`src/rtl/dpi_call_arbiter.sv`:
```
// Round-robin arbiter sharing one DPI call channel among NREQ requesters, with a
// run-length counter that closes arbitration after RUN_CYCLES clocks.
module dpi_call_arbiter #(
  parameter int NREQ       = 3,
  parameter int DW         = 32,
  parameter int RUN_CYCLES = 20
) (
  input  logic               clk,
  input  logic               rst,
  input  logic [NREQ-1:0]    req,
  input  logic [NREQ*DW-1:0] req_data,
  output logic [NREQ-1:0]    req_ack,
  output logic               call_valid,
  output logic [2:0]         call_id,
  output logic [DW-1:0]      call_data,
  input  logic               call_ready,
  output logic [15:0]        cycle_cnt,
  output logic               run_done,
  output logic [1:0]         state_dbg
);

  // Handshake: a call transfers on a rising clk edge where call_valid && call_ready;
  // call_valid/id/data are held stable from grant until that edge.
  typedef enum logic [1:0] {
    IDLE = 2'd0,
    CALL = 2'd1,
    DONE = 2'd2
  } state_t;

  localparam logic [15:0] RUN_C = 16'(RUN_CYCLES);
  localparam logic [2:0]  LAST  = 3'(NREQ - 1);

  state_t          state_q;
  logic            call_valid_q;
  logic [2:0]      call_id_q;
  logic [DW-1:0]   call_data_q;
  logic [NREQ-1:0] req_ack_q;
  logic [15:0]     cnt_q, cnt_d;
  logic            run_done_q;
  logic [2:0]      rr_ptr_q;

  logic            closed_q, closed_d;
  logic [7:0]      req8;
  logic [DW-1:0]   data_arr [8];
  logic            grant_hit;
  logic [2:0]      grant_idx;
  logic [2:0]      scan_idx;
  logic [3:0]      scan_sum;
  logic [7:0]      ack8;
  logic [2:0]      rr_next;

  assign cnt_d    = (cnt_q < RUN_C) ? cnt_q + 16'd1 : cnt_q;
  assign closed_q = (cnt_q == RUN_C);
  assign closed_d = (cnt_d == RUN_C);
  assign ack8     = 8'd1 << call_id_q;
  assign rr_next  = (call_id_q == LAST) ? 3'd0 : call_id_q + 3'd1;

  // A requester still sees its ack during the cycle after the handshake, so its
  // req is masked then to avoid re-granting a call that was just completed.
  always_comb begin
    req8      = '0;
    req8[NREQ-1:0] = req & ~req_ack_q;
    grant_hit = 1'b0;
    grant_idx = 3'd0;
    scan_idx  = 3'd0;
    scan_sum  = 4'd0;
    for (int k = 0; k < 8; k++) begin
      data_arr[k] = '0;
    end
    for (int k = 0; k < NREQ; k++) begin
      data_arr[k] = req_data[k*DW +: DW];
    end
    for (int k = 0; k < NREQ; k++) begin
      scan_sum = {1'b0, rr_ptr_q} + 4'(k);
      scan_idx = (scan_sum >= 4'(NREQ)) ? 3'(scan_sum - 4'(NREQ)) : scan_sum[2:0];
      if (!grant_hit && req8[scan_idx]) begin
        grant_hit = 1'b1;
        grant_idx = scan_idx;
      end
    end
  end

  always_ff @(posedge clk) begin
    if (rst) begin
      state_q      <= IDLE;
      call_valid_q <= 1'b0;
      call_id_q    <= 3'd0;
      call_data_q  <= '0;
      req_ack_q    <= '0;
      cnt_q        <= 16'd0;
      run_done_q   <= 1'b0;
      rr_ptr_q     <= 3'd0;
    end else begin
      cnt_q     <= cnt_d;
      req_ack_q <= '0;
      case (state_q)
        IDLE: begin
          if (!closed_q && grant_hit) begin
            state_q      <= CALL;
            call_valid_q <= 1'b1;
            call_id_q    <= grant_idx;
            call_data_q  <= data_arr[grant_idx];
          end else if (closed_d) begin
            state_q    <= DONE;
            run_done_q <= 1'b1;
          end
        end
        CALL: begin
          // Closing never aborts an accepted grant; it only redirects the exit.
          if (call_ready) begin
            req_ack_q    <= ack8[NREQ-1:0];
            call_valid_q <= 1'b0;
            rr_ptr_q     <= rr_next;
            if (closed_d) begin
              state_q    <= DONE;
              run_done_q <= 1'b1;
            end else begin
              state_q <= IDLE;
            end
          end
        end
        DONE: begin
          call_valid_q <= 1'b0;
          run_done_q   <= 1'b1;
        end
        default: begin
          state_q      <= IDLE;
          call_valid_q <= 1'b0;
        end
      endcase
    end
  end

  assign req_ack    = req_ack_q;
  assign call_valid = call_valid_q;
  assign call_id    = call_id_q;
  assign call_data  = call_data_q;
  assign cycle_cnt  = cnt_q;
  assign run_done   = run_done_q;
  assign state_dbg  = state_q;

endmodule
```
`config.mk`:
```
export PLATFORM = ihp-sg13g2
export DESIGN_NAME = dpi_call_arbiter
export DESIGN_NICKNAME = d
export VERILOG_FILES = /design/src/rtl/dpi_call_arbiter.sv
export SDC_FILE = /design/constraint.sdc
export NUM_CORES = 1
export LEC_CHECK = 0
export BUFFER_PORTS_ARGS = -buffer_cell sg13g2_buf_2
export CAP_MARGIN = 10
export CORE_MARGIN = 20
export CORE_UTILIZATION = 30
export DETAILED_ROUTE_END_ITERATION = 12
export MAX_ROUTING_LAYER = Metal4
export SETUP_SLACK_MARGIN = 0.5
export SYNTH_ARGS = -nofsm -noshare
export SYNTH_HDL_FRONTEND = slang
export SYNTH_SLANG_ARGS = --single-unit
```
`constraint.sdc`:
```
create_clock -name clk -period 1.6 [get_ports clk]
set_input_delay 0.08 -clock clk [delete_from_list [all_inputs] [get_ports clk]]
set_output_delay 0.08 -clock clk [all_outputs]
set_load 0.02 [all_outputs]
```
# Yosys cells after proc, flatten, opt, wreduce, memory -nomap -nowiden
# Index checks and enable logic that the tools add are counted.
dict set report totals {
  regBits 61
  latchBits 0
  mem_bits_rw 0
  rom_bits 0
  input_bits 102
  out_inout_bits 58
  word_cells 85
  mem_count 0
}
dict set report classes {
  addsub 7
  mul 0
  n_div 0
  n_lt_le_gt_ge 8
  eq_ne 9
  shifts 1
  muxes 32
  bitwise 6
  reduce_logical 14
}
# operator n
set op_table {}
lappend op_table {{$bmux W32 S3} 1}
lappend op_table {{$mux W32} 2}
lappend op_table {{$eq A16 B5 Y1 const B} 2}
lappend op_table {{$mux W3} 7}
lappend op_table {{$add A16 B1 Y16 const B} 1}
lappend op_table {{$lt A16 B5 Y1 const B} 1}
lappend op_table {{$mux W16} 1}
lappend op_table {{$lt A3 B4 Y1 const B} 3}
lappend op_table {{$mux W1} 11}
lappend op_table {{$bmux W1 S3} 3}
lappend op_table {{$sub A3 B2 Y3 const B} 3}
lappend op_table {{$ge A4 B2 Y1 const B} 2}
lappend op_table {{$mux W2} 4}
lappend op_table {{$ne A2 B2 Y1 const B} 3}
lappend op_table {{$pmux W2 S3} 1}
lappend op_table {{$reduce_and A2 Y1} 3}
lappend op_table {{$reduce_and A3 Y1} 2}
lappend op_table {{$add A3 B1 Y4 const B} 1}
lappend op_table {{$add A3 B2 Y4 const B} 1}
lappend op_table {{$ge A4 B4 Y1 const B} 1}
lappend op_table {{$not A3 Y4} 1}
lappend op_table {{$add A3 B1 Y3 const B} 1}
lappend op_table {{$and A3 B3 Y3} 1}
lappend op_table {{$eq A3 B2 Y1 const B} 1}
lappend op_table {{14 further kinds} 20}

# Longest topological paths before layout
# Gate-level depths: netlist (run 1).
dict set report depth {
  ltp_word 15
  ltp_mapped 8
  mapped_depth_nobuf 6
}

# Worst setup path before layout (run 1)
# Ideal clock, no wire load.
dict set report synth_path {
  path_kind {reg2reg}
  from {reg req_ack_q[1] (netlist: req_ack[1])}
  to {reg call_data_q[10] (netlist: call_data[10])}
  setup_time_ps 127
  t_arrival_ps 1209
  required_ps 1473
  slack_ps 265
  path_stages_with_launch 8
  n_path_buf 1
  synth_period_minus_slack_ps 1335
  path_cell_list {dfrbpq_1 > nand2b_2 > o21ai_1 > a22oi_1 > nor4_2 > buf_8 > o21ai_1 > o21ai_1}
}
dict set report synth_via {
  elab_chain_cells 15
  elab_cells_between_ends 24
  classes_between {mux (15); bitwise (3); reduce/logical (6)}
}
# element line
set synth_rtl {}
lappend synth_rtl {{from (decl)} 37} ;# logic [NREQ-1:0] req_ack_q;
lappend synth_rtl {{from (signal assigned)} 111} ;# req_ack_q <= ack8[NREQ-1:0];
lappend synth_rtl {{$not A3 Y3 (*)} 62} ;# req8[NREQ-1:0] = req & ~req_ack_q;
lappend synth_rtl {{$and A3 B3 Y3 (*)} 62}
lappend synth_rtl {{$bmux W1 S3} 76} ;# if (!grant_hit && req8[scan_idx]) begin
lappend synth_rtl {{$mux W1 (implied by the code)} 76}
lappend synth_rtl {{$mux W1} 76}
lappend synth_rtl {{$logic_not A1 Y1} 76}
lappend synth_rtl {{$logic_and A1 B1 Y1} 76}
lappend synth_rtl {{$mux W1} 76}
lappend synth_rtl {{$logic_not A1 Y1} 76}
lappend synth_rtl {{$logic_and A1 B1 Y1} 76}
lappend synth_rtl {{$mux W3} 76}
lappend synth_rtl {{$not A3 Y4 (implied by the code)} 102} ;# call_data_q <= data_arr[grant_idx];
lappend synth_rtl {{$bmux W32 S3} 102}
lappend synth_rtl {{$mux W32 (implied by the code) (2 in a row)} 102}
lappend synth_rtl {{to (signal assigned)} 102}
lappend synth_rtl {{to (decl)} 36} ;# logic [DW-1:0] call_data_q;
# Mark *: on every way between the ends. The rest lies on a longest branch, timed or not. The select of a mux whose other input is x is not followed.
# A chain may end at the register's enable or synchronous reset.

# Worst setup path in the final report (run 1)
dict set report layout_path {
  from {reg req_ack_q[1] (netlist: req_ack[1])}
  to {reg run_done_q (netlist: run_done)}
}
dict set report layout_via {
  elab_chain_cells 14
  elab_cells_between_ends 18
  classes_between {eq/ne (1); mux (9); bitwise (2); reduce/logical (6)}
}
# element line
set layout_rtl {}
lappend layout_rtl {{$not A3 Y3 (*)} 62}
lappend layout_rtl {{$and A3 B3 Y3 (*)} 62}
lappend layout_rtl {{$bmux W1 S3} 76}
lappend layout_rtl {{$mux W1 (implied by the code)} 76}
lappend layout_rtl {{$mux W1} 76}
lappend layout_rtl {{$logic_not A1 Y1} 76}
lappend layout_rtl {{$logic_and A1 B1 Y1} 76}
lappend layout_rtl {{$mux W1} 76}
lappend layout_rtl {{$logic_not A1 Y1} 76}
lappend layout_rtl {{$logic_and A1 B1 Y1} 76}
lappend layout_rtl {{$mux W1 (*)} 76}
lappend layout_rtl {{$logic_and A1 B1 Y1 (*)} 98} ;# if (!closed_q && grant_hit) begin
lappend layout_rtl {{$ne A2 B2 Y1 (no source line) (*)} --}
lappend layout_rtl {{$reduce_and A3 Y1 (no source line) (*)} --}
lappend layout_rtl {{to (signal assigned)} 91} ;# run_done_q <= 1'b0;
lappend layout_rtl {{to (signal assigned)} 105} ;# run_done_q <= 1'b1;
lappend layout_rtl {{to (signal assigned)} 116} ;# run_done_q <= 1'b1;
lappend layout_rtl {{to (decl)} 39} ;# logic run_done_q;
# Marked as above.

==> summary.md, run 1 <==
| Metric | Value |
|---|---|
| Cell count after synthesis | `329` |
| Metal2 Routed Length | `8390 microns` |
| Max-cap violations | `0` |
| F_max | `0.786 GHz` |
| Vias | `2919` |
| Initial DRC count | `119` |
| H-tree depth | `3` |
| Largest net degree at the start of global routing | `9` |
| Fin crit period | `1270 ps` |
| Hold-fix buffers, CTS | `0` |
| Share of layout cells above drive strength 1 | `35.3%` |
| Final wirelength | `15100 microns` |
| DRC | `0` |
| DR vias/cell | `5.08` |
| Pleak | `624 nW` |
| GPL Wtd Cong | `0.737` |
| Metal4 WL | `169 microns` |
| HP Start | `call_ready` |
| CTS Buf Count | `9` |
| Wire per inst | `26.3 microns` |
| Pre-antenna DRT Iters | `4` |
| Worst Tran Pin Value | `178 ps` |
| CTS max path bufs | `2` |
| Clk slew on worst S/H paths | `50 ps` |
| Netlist cell types | `31` |
| Flop and latch count out of synthesis | `49` |
| Period utilisation layout | `79.5%` |
| TNS Setup | `0 ps` |
| Top Layer Used | `Metal4` |
| Initial antenna violation count | `0` |
| Ranking of synthesized cells by area | `dfrbpq_1 (45%), o21ai_1 (12%), mux2_1 (12%), nand3b_1 (7.9%), nor2_1 (6.4%)` |
| Gr ovfl total | `0` |
| Crit path max fanout | `6` |
| Syn. warnings | `1` |
| Die X | `173 microns` |
| Sequential area share after synthesis | `45.2%` |
| DIE AREA | `29900 sq um` |
| Worst skew pair latency | `230 ps` |
| HPWL Detailed | `12300 microns` |
| Cells along the critical path | `nand2b_2, o21ai_1, a22oi_1, buf_2, buf_2, or2_2, a221oi_1, a21oi_1` |
| Max transition margin | `92.9%` |
| Layout Skew | `5.17 ps` |
| Vias in the first global route | `3142` |
| Die height | `173 microns` |
| First-pass GRT wire length | `22400 microns` |
| Run status | `finished, final reports clean` |
| Final Max Tran Viols | `0` |
| DR WL Metal3 | `6560 microns` |
| Synth area leader | `dfrbpq_1` |
| All-Layer GR Usage | `9.34%` |
| Worst EP required | `1710 ps` |
| TAP cells | `0` |
| Pwr/cell area | `383 nW/um^2` |
| Final ANT Viol Nets | `0` |
| CP endpoint kind | `flop` |
| Top-level port count | `160` |
| Port bufs | `147` |
| Mapped Area | `5310 sq um` |
| Layout area overhead | `44.4%` |
| CP max stage cell | `dfrbpq_2` |
| Finish-stage setup viols | `0` |
| Slowest cell delay on critical path | `190 ps` |
| Top_reg_cell synth | `dfrbpq_1` |
| Area share of the largest cell type after synthesis | `45.2%` |
| Starting density of the core | `31.2%` |
| Clk root buf | `buf_4` |
| R2R Path Start | `req_ack[1]` |
| Final hold slack | `67.2 ps` |
| Arr. time, crit path | `1380 ps` |
| CP Launch Type | `flop` |
| Max IR drop VDD | `3.46 mV` |
| Max-fanout violation count | `0` |
| CTS tree | `done` |
| CP most frequent cell | `buf_2` |
| Core ar. | `17000 sq um` |
| Final hold vios | `0` |
| Num rows | `34` |
| Worst Setup SP | `req_ack[1]` |
| Worst Hold Class | `in2reg` |
| Critical path type | `reg2reg` |
| N_diodes | `0` |
| Synth Area per Inst | `16.1 sq um` |
| Fin nets | `672` |
| Clock sinks | `49` |
| RSZ-0062 raised after global routing | `yes` |
==> cell families after synthesis <==
group | synth area share (%)
AND/OR/NAND/NOR | 20.2
AO/OA/AOI/OAI | 15.3
flip-flops | 45.2
buffers and inverters | 6.74
multiplexers | 11.6
XOR/XNOR | 0.547
other | 0.274
==> routing by layer <==
metal | GRT usage [%] | up-vias
Metal1 | - | 1607
Metal2 | 17.2 | 1275
Metal3 | 10.5 | 37
Metal4 | 0 | 0
Metal5 | - | -
==> cell usage in the layout, fill, tap and decap left out, types with 2 or more instances in the layout <==
master    instances
nand2b_1          2
o21ai_1          71
mux2_1           34
tielo            12
inv_1            17
nand3b_1         33
dfrbpq_1         46
nor4_1            2
and3_1            2
dfrbpq_2          3
a221oi_1          2
nor2b_1           3
or2_1             4
buf_2           166
nand3_1           2
tiehi            49
buf_4            14
buf_8            11
nor3_1            4
nand2_1           5
a22oi_1           3
buf_1            22
nor2_1           46
a21oi_1           8
==> area by class of cell <==
class / instances / area, sq um
inverters: 10 / 54.4
flip-flops and latches: 49 / 2410
clock inverters: 7 / 38.1
repair buffers: 205 / 2040
tie cells: 61 / 443
multi-input cells: 234 / 2550
fillers: 1074 / 9360
clock buffers: 9 / 131
==> per-stage QoR <==
stage          instances  setup WS [ps]  util [%]  power (mW)  area [sq um]
2_1_floorplan        388            335         -        2.15          5740
3_3_place_gp         537            228      41.7        2.38          7100
3_5_place_dp         537            144      41.7        2.39          7100
4_1_cts              566            299      44.2        2.95          7520
5_1_grt              575            220      45.0        3.07          7660
6_report             575            328      45.0        2.94          7660
==> path summary, 6_finish.rpt <==
kind / to / slack (ps) / depth (start not counted)
hold / removal: req_ack[2] / 70 / 3
setup / recovery: run_done / 330 / 8
setup reg to reg: run_done / 330 / 8
hold reg to reg: call_data[15] / 300 / 2
==> critical path, delay by kind of cell (launching register included) <==
kind | cells | cell delay, ps
flip-flops | 1 | 190
AND/OR/NAND/NOR | 2 | 280
buffers and inverters | 2 | 190
AO/OA/AOI/OAI | 4 | 510
==> report_power, final <==
group | total [mW] | internal, mW | switching [mW]
logic | 0.611 | 0.315 | 0.296
clock network | 0.515 | 0.221 | 0.293
registers | 1.81 | 1.77 | 0.0411
total | 2.94 | 2.31 | 0.631
==> cell usage after synthesis, types with 2 or more instances <==
cell type,instances
and3_1,2
nand3b_1,33
buf_8,3
mux2_1,34
nor2b_1,4
nand2b_1,2
nor4_1,2
dfrbpq_1,49
nand2_1,5
a221oi_1,2
buf_1,27
nor2_1,47
o21ai_1,71
a21o_1,2
buf_2,4
or2_1,4
a21oi_1,9
nor3_1,4
a22oi_1,3
nand3_1,2
inv_1,10
==> sequential cells by signal, summed over array words and instances, names as in the netlist <==
signal / count
state_dbg: 2
run_done: 1
req_ack: 3
call_data: 32
cycle_cnt: 5
call_valid: 1
rr_ptr_q: 3
call_id: 2
==> what timing repair did <==
action | CTS | global route
cloned | 0 | 0
pin swaps | 6 | 9
setup buffers | 13 | 9
resized for setup | 31 | 14
setup endpoints to repair | 37 | 38
Note: power is estimated with default switching activity, not from simulation.
==> inputs of run 2 (changes only) <==
Clock period 1.6 ns to 1.1 ns, I/O delays scaled along.
==> summary.md, run 2 (same netlist as run 1, synthesis figures left out) <==
| Metric | Value |
|---|---|
| Run status | `finished, violations left (was finished, final reports clean)` |
| Violated checks | `negative setup slack` |
| CP Launch Type | `flop (unchanged)` |
| DIE AREA | `29900 sq um (unchanged)` |
| Pwr/cell area | `491 nW/um^2 (was 383 nW/um^2)` |
| Fin crit period | `1240 ps (was 1270 ps)` |
| All-Layer GR Usage | `9.89% (was 9.34%)` |
| Starting density of the core | `31.2% (unchanged)` |
| Sequential cell area | `2490 sq um (was 2410 sq um)` |
| Final Max Tran Viols | `0 (unchanged)` |
| Hold-fix buffers, CTS | `0 (unchanged)` |
| Die X | `173 microns (unchanged)` |
| Fin util | `57.4% (was 45.0%)` |
| Initial antenna violation count | `0 (unchanged)` |
| Worst EP required | `1210 ps (was 1710 ps)` |
| Final worst setup slack | `-145 ps (was 328 ps)` |
| RSZ-0062 raised after global routing | `yes (unchanged)` |
| Commonest cells after routing, fill and taps aside | `buf_2 (112), buf_8 (79), o21ai_1 (71) (was buf_2 (166), o21ai_1 (71), tiehi (49))` |
| GPL Wtd Cong | `0.719 (was 0.737)` |
| Period utilisation layout | `113% (was 79.5%)` |
| Vias | `3246 (was 2919)` |
| Crit path max fanout | `7 (was 6)` |
| DR vias/cell | `5.02 (was 5.08)` |
| Max-fanout violation count | `0 (unchanged)` |
| Wire per inst | `25.2 microns (was 26.3 microns)` |
| Finish-stage setup viols | `37 (was 0)` |
| Max-cap violations | `0 (unchanged)` |
| Worst Hold Class | `in2reg (unchanged)` |
| Gr ovfl total | `0 (unchanged)` |
| Top-level port count | `160 (unchanged)` |
| Port bufs | `147 (unchanged)` |
| Worst skew pair latency | `240 ps (was 230 ps)` |
| Vias in the first global route | `3420 (was 3142)` |
| Clock sinks | `49 (unchanged)` |
| Pleak | `557 nW (was 624 nW)` |
| Layout area overhead | `84.2% (was 44.4%)` |
| DRC | `0 (unchanged)` |
| Layout Skew | `7.95 ps (was 5.17 ps)` |
| CTS Buf Count | `9 (unchanged)` |
| Fin nets | `743 (was 672)` |
| Share of layout cells above drive strength 1 | `45.8% (was 35.3%)` |
| Final wirelength | `16300 microns (was 15100 microns)` |
| Metal2 Routed Length | `9430 microns (was 8390 microns)` |
| CTS tree | `done (unchanged)` |
| Clk slew on worst S/H paths | `60 ps (was 50 ps)` |
| Clk root buf | `buf_4 (unchanged)` |
| Initial DRC count | `127 (was 119)` |
| Slowest cell delay on critical path | `190 ps (about the same)` |
| Most common cell after layout, fill and taps aside | `buf_2 (unchanged)` |
| TAP cells | `0 (unchanged)` |
| Max transition margin | `91.9% (was 92.9%)` |
| Overall Power | `4.79 mW (was 2.94 mW)` |
| Area taken by multi-input logic gates | `2660 sq um (was 2550 sq um)` |
| Max reg flops | `32 (unchanged)` |
| CP max stage cell | `dfrbpq_2 (unchanged)` |
| DR WL Metal3 | `6680 microns (was 6560 microns)` |
| Num rows | `34 (unchanged)` |
| F_max | `0.803 GHz (was 0.786 GHz)` |
| N_diodes | `0 (unchanged)` |
| Core ar. | `17000 sq um (unchanged)` |
| CP endpoint kind | `flop (unchanged)` |
| Max IR drop VDD | `6.70 mV (was 3.46 mV)` |
| Worst Tran Pin Value | `202 ps (was 178 ps)` |
| HPWL Detailed | `12500 microns (was 12300 microns)` |
| Fillers | `912 (was 1074)` |
| Final hold slack | `42.2 ps (was 67.2 ps)` |
| Pre-antenna DRT Iters | `4 (unchanged)` |
| H-tree depth | `3 (unchanged)` |
| Arr. time, crit path | `1350 ps (was 1380 ps)` |
| Metal4 WL | `160 microns (was 169 microns)` |
| First-pass GRT wire length | `24200 microns (was 22400 microns)` |
| Final hold vios | `0 (unchanged)` |
| CTS max path bufs | `2 (unchanged)` |
| Cells along the critical path | `nand2b_2, buf_1, o21ai_1, a21o_1, buf_1, a21oi_2, buf_8, buf_8, nor2_1, o21ai_1 (was nand2b_2, o21ai_1, a22oi_1, buf_2, buf_2, or2_2, a221oi_1, a21oi_1)` |
| Largest net degree at the start of global routing | `9 (unchanged)` |
| Die height | `173 microns (unchanged)` |
| Critical path type | `reg2reg (unchanged)` |
| Final ANT Viol Nets | `0 (unchanged)` |
## run 2: routing by layer
metal   global-route usage (%)  share of wire, %  up-vias
Metal1                       -                 -     1743
Metal3                    10.9                41       29
Metal2                    18.3                58     1474
Metal5                       -                 0        -
Metal4                  0.0898              0.98        0
## run 2: area by class of cell
type,instances,share of cell area (%)
clock inverters,7,0.390
repair buffers,276,40.4
clock buffers,9,1.34
multi-input cells,234,27.2
inverters,10,0.631
tie cells,61,4.53
flip-flops and latches,49,25.5
## run 2: report_power, final
part           internal, mW  switching, mW
Clock                 0.322          0.427
Sequential             2.61         0.0762
Combinational         0.842          0.512
## run 2: timing repair
action | 4_1_cts | 5_1_grt
gates resized for setup | 120 | 48
setup buffers | 19 | 37
setup endpoints to repair | 93 | 95
gates cloned | 0 | 0
pin swaps | 7 | 27
## run 2: critical path, delay by kind of cell, from the launching register on
family | cells | cell delay, ps
flops | 1 | 190
compound gates | 4 | 380
simple gates | 2 | 180
buf+inv | 4 | 360
## run 2: final timing paths
check             endpoint  cells after the start     startpoint  slack [ps]
max          call_data[24]                     10     req_ack[1]        -140
min          call_data[25]                      3   req_data[89]          40
max reg2reg  call_data[24]                     10     req_ack[1]        -140
min reg2reg  call_data[22]                      2  call_data[22]         320
## run 2: through the flow
stage | setup TNS, ps | std cells | instance area, sq um | worst slack [ps]
2_1_floorplan | -5040 | 388 | 5840 | -164
3_3_place_gp | -2280 | 574 | 7710 | -94.9
3_5_place_dp | -3660 | 574 | 7710 | -144
4_1_cts | -3920 | 609 | 9090 | -141
5_1_grt | -8030 | 646 | 9770 | -256
6_report | -4130 | 646 | 9770 | -145
==> inputs of run 3 (changes only) <==
Settings changed: ABC_AREA set to 1.
==> summary.md, run 3 <==
| Metric | Value |
|---|---|
| Max IR drop VDD | `21.5 mV (was 6.70 mV)` |
| Period utilisation layout | `157% (was 113%)` |
| Starting density of the core | `30.7% (was 31.2%)` |
| Fin util | `49.5% (was 57.4%)` |
| DP Worst Slack | `-756 ps (was -144 ps)` |
| Overall Power | `6.65 mW (was 4.79 mW)` |
| Violated checks | `negative setup slack (unchanged)` |
| Final hold slack | `65.2 ps (was 42.2 ps)` |
| Final wirelength | `19100 microns (was 16300 microns)` |
| Vias in the first global route | `4078 (was 3420)` |
| Sequential area share after synthesis | `39.3% (was 45.2%)` |
| Fin crit period | `1730 ps (was 1240 ps)` |
| Worst Setup SP | `rr_ptr_q[1] (was req_ack[1])` |
| Worst Tran Pin Value | `206 ps (was 202 ps)` |
| Switching Share | `29.3% (was 21.2%)` |
| All-Layer GR Usage | `10.1% (was 9.89%)` |
| CTS max path bufs | `2 (unchanged)` |
| Global-route Metal2 utilization | `19.0% (was 18.3%)` |
| Pwr/cell area | `673 nW/um^2 (was 491 nW/um^2)` |
| Num rows | `37 (was 34)` |
| Die height | `183 microns (was 173 microns)` |
| DR vias/cell | `5.19 (was 5.02)` |
| Max-fanout violation count | `0 (unchanged)` |
| Pleak | `713 nW (was 557 nW)` |
| Mapped Area | `6110 sq um (was 5310 sq um)` |
| Layout Skew | `4.74 ps (was 7.95 ps)` |
| Crit path max fanout | `6 (was 7)` |
| Layout area overhead | `61.6% (was 84.2%)` |
| Max reg flops | `32 (unchanged)` |
| Cell count after synthesis | `460 (was 329)` |
| Port bufs | `147 (unchanged)` |
| Wire per inst | `24.6 microns (was 25.2 microns)` |
| Final std cells w/o fill | `776 (was 646)` |
| Commonest cells in the netlist | `nand2_1 (117), nand3_1 (74), dfrbpq_1 (49), nor2_1 (39), nor2b_2 (30) (was o21ai_1 (71), dfrbpq_1 (49), nor2_1 (47), mux2_1 (34), nand3b_1 (33))` |
| RSZ-0062 raised after global routing | `yes (unchanged)` |
| Initial DRC count | `257 (was 127)` |
| Top_reg_cell synth | `dfrbpq_1 (unchanged)` |
| Arr. time, crit path | `1790 ps (was 1350 ps)` |
| GR Util Metal3 | `10.9% (about the same)` |
| Worst Hold Class | `in2reg (unchanged)` |
| Run status | `finished, violations left (unchanged)` |
| Most common cell after layout, fill and taps aside | `buf_2 (unchanged)` |
| Synth area leader | `dfrbpq_1 (unchanged)` |
| Clk root buf | `buf_8 (was buf_4)` |
| Core ar. | `19900 sq um (was 17000 sq um)` |
| Flop and latch count out of synthesis | `49 (unchanged)` |
| Gr ovfl total | `0 (unchanged)` |
| Ranking of synthesized cells by area | `dfrbpq_1 (39%), nand2_1 (14%), nand3_1 (11%), a21oi_2 (6.9%), nor2b_2 (6.2%) (was dfrbpq_1 (45%), o21ai_1 (12%), mux2_1 (12%), nand3b_1 (7.9%), nor2_1 (6.4%))` |
| Clk slew on worst S/H paths | `30 ps (was 60 ps)` |
| GR Util Metal4 | `0.229% (was 0.0898%)` |
| GRT busiest layer | `Metal2 (unchanged)` |
| R2R Path Start | `rr_ptr_q[1] (was req_ack[1])` |
| Synth Area per Inst | `13.3 sq um (was 16.1 sq um)` |
| CTS Buf Count | `9 (unchanged)` |
| Finish-stage setup viols | `38 (was 37)` |
| Pre-antenna DRT Iters | `4 (unchanged)` |
| Internal power | `4.70 mW (was 3.78 mW)` |
| Final Max Tran Viols | `0 (unchanged)` |
| Clock sinks | `49 (unchanged)` |
| Max-cap violations | `0 (unchanged)` |
| Critical path type | `reg2reg (unchanged)` |
| Netlist cell types | `27 (was 31)` |
| Vias | `4029 (was 3246)` |
| F_max | `0.579 GHz (was 0.803 GHz)` |
| Die X | `183 microns (was 173 microns)` |
| Syn. warnings | `1 (unchanged)` |
| Flop pwr share | `43.7% (was 56.1%)` |
| CTS tree | `done (unchanged)` |
| Inst Count DP | `719 (was 574)` |
| Commonest cells after routing, fill and taps aside | `buf_2 (160), nand2_1 (110), nand3_1 (74) (was buf_2 (112), buf_8 (79), o21ai_1 (71))` |
| Logic gate share of total power | `39.6% (was 28.2%)` |
| Fin nets | `873 (was 743)` |
| Top-level port count | `160 (unchanged)` |
| Initial antenna violation count | `0 (unchanged)` |
| Switch Pwr | `1.95 mW (was 1.01 mW)` |
| Final ANT Viol Nets | `0 (unchanged)` |
| Hold-fix buffers, CTS | `0 (unchanged)` |
| GPL Wtd Cong | `0.725 (was 0.719)` |
| Clk network pwr share | `16.7% (was 15.6%)` |
| HPWL Detailed | `14600 microns (was 12500 microns)` |
| TAP cells | `0 (unchanged)` |
| Fillers | `1178 (was 912)` |
| DIE AREA | `33400 sq um (was 29900 sq um)` |
| Final hold vios | `0 (unchanged)` |
| CP Launch Type | `flop (unchanged)` |
| CP endpoint kind | `flop (unchanged)` |
| Worst skew pair latency | `180 ps (was 240 ps)` |
| Most numerous cell in the Yosys netlist | `nand2_1 (was o21ai_1)` |
| H-tree depth | `3 (unchanged)` |
| Largest net degree at the start of global routing | `9 (unchanged)` |
| Final worst setup slack | `-627 ps (was -145 ps)` |
| HP Start | `rst (was req_data[89])` |
| First-pass GRT wire length | `27700 microns (was 24200 microns)` |
| Share of layout cells above drive strength 1 | `44.1% (was 45.8%)` |
| Max transition margin | `91.8% (was 91.9%)` |
| N_diodes | `0 (unchanged)` |
| Area share of the largest cell type after synthesis | `39.3% (was 45.2%)` |
| Worst EP required | `1160 ps (was 1210 ps)` |
| DRC | `0 (unchanged)` |
## run 3: changes by cell type in the layout (fill, tap and decap cells not counted), sizes merged, moves of 31 or more
cell	delta
mux2	-34
a21oi	+36
nor2b	+35
o21ai	-63
nand3b	-31
nand2	+118
nand3	+72
## run 3: cells by family (layout without fill, tap and decap cells)
logic type                after synthesis  after routing  share of synthesized area (%)
and+or+nand+nor                       292            292                           41.0
other                                   2             61                          0.237
AOI/OAI and AO/OA                      53             53                           10.4
xor gates and xnor gates                4              4                          0.950
DFF                                    49             49                           39.3
buffers and inverters                  60            317                           8.10
## run 3: metal layers
| metal | routed length, microns | vias up |
|---|---|---|
| Metal3 | 7700 | 176 |
| Metal1 | - | 2087 |
| Metal2 | 10400 | 1766 |
| Metal4 | 1050 | 0 |
| Metal5 | 0 | - |
## run 3: power groups by stage
stage,sequential (mW),combinational [mW],clock [mW]
final,2.91,2.63,1.11
after global routing,2.93,2.85,1.22
after CTS,2.91,2.50,1.15
after detailed placement,2.92,2.24,0
after global placement,2.92,2.21,0
after floorplan,3.06,1.15,0
## run 3: layout make-up
class	count	area (sq um)	share of cell area [%]
sequential	49	2420	24.5
tie	61	443	4.48
inverter	21	147	1.49
clock buffer	9	212	2.15
clock inverter	7	38.1	0.386
timing repair buffer	280	3270	33.1
multi-input combinational	349	3350	33.9
## run 3: repair_timing
action / 4_1_cts / 5_1_grt
pin swaps: 15 / 16
setup endpoints to repair: 57 / 60
resized for setup: 60 / 36
setup buffers: 31 / 10
## run 3: through the flow
stage | cell area, sq um | TNS, ps
after floorplan | 6600 | -12990
after global placement | 8550 | -23270
after detailed placement | 8560 | -26040
after CTS | 9540 | -19210
after global routing | 9880 | -26560
final | 9880 | -22090
## run 3: worst max-delay path, cell delays in order (launching register included)
cell and delay [ps]:
dfrbpq_2 220, xnor2_1 140, buf_1 100, buf_1 70
a21oi_1 60, o21ai_1 80, a21oi_2 110, buf_1 90
nand4_1 160, nand2_2 90, inv_1 50, nand2_2 60
buf_4 110, buf_4 120, a21oi_2 30, nor2_1 80
nor2b_2 40
## run 3: worst paths after layout
kind	end	slack [ps]	depth (start not counted)
setup / recovery	call_data[18]	-630	16
hold / removal	state_dbg[0]	70	2
setup reg to reg	call_data[18]	-630	16
hold reg to reg	call_valid	320	2
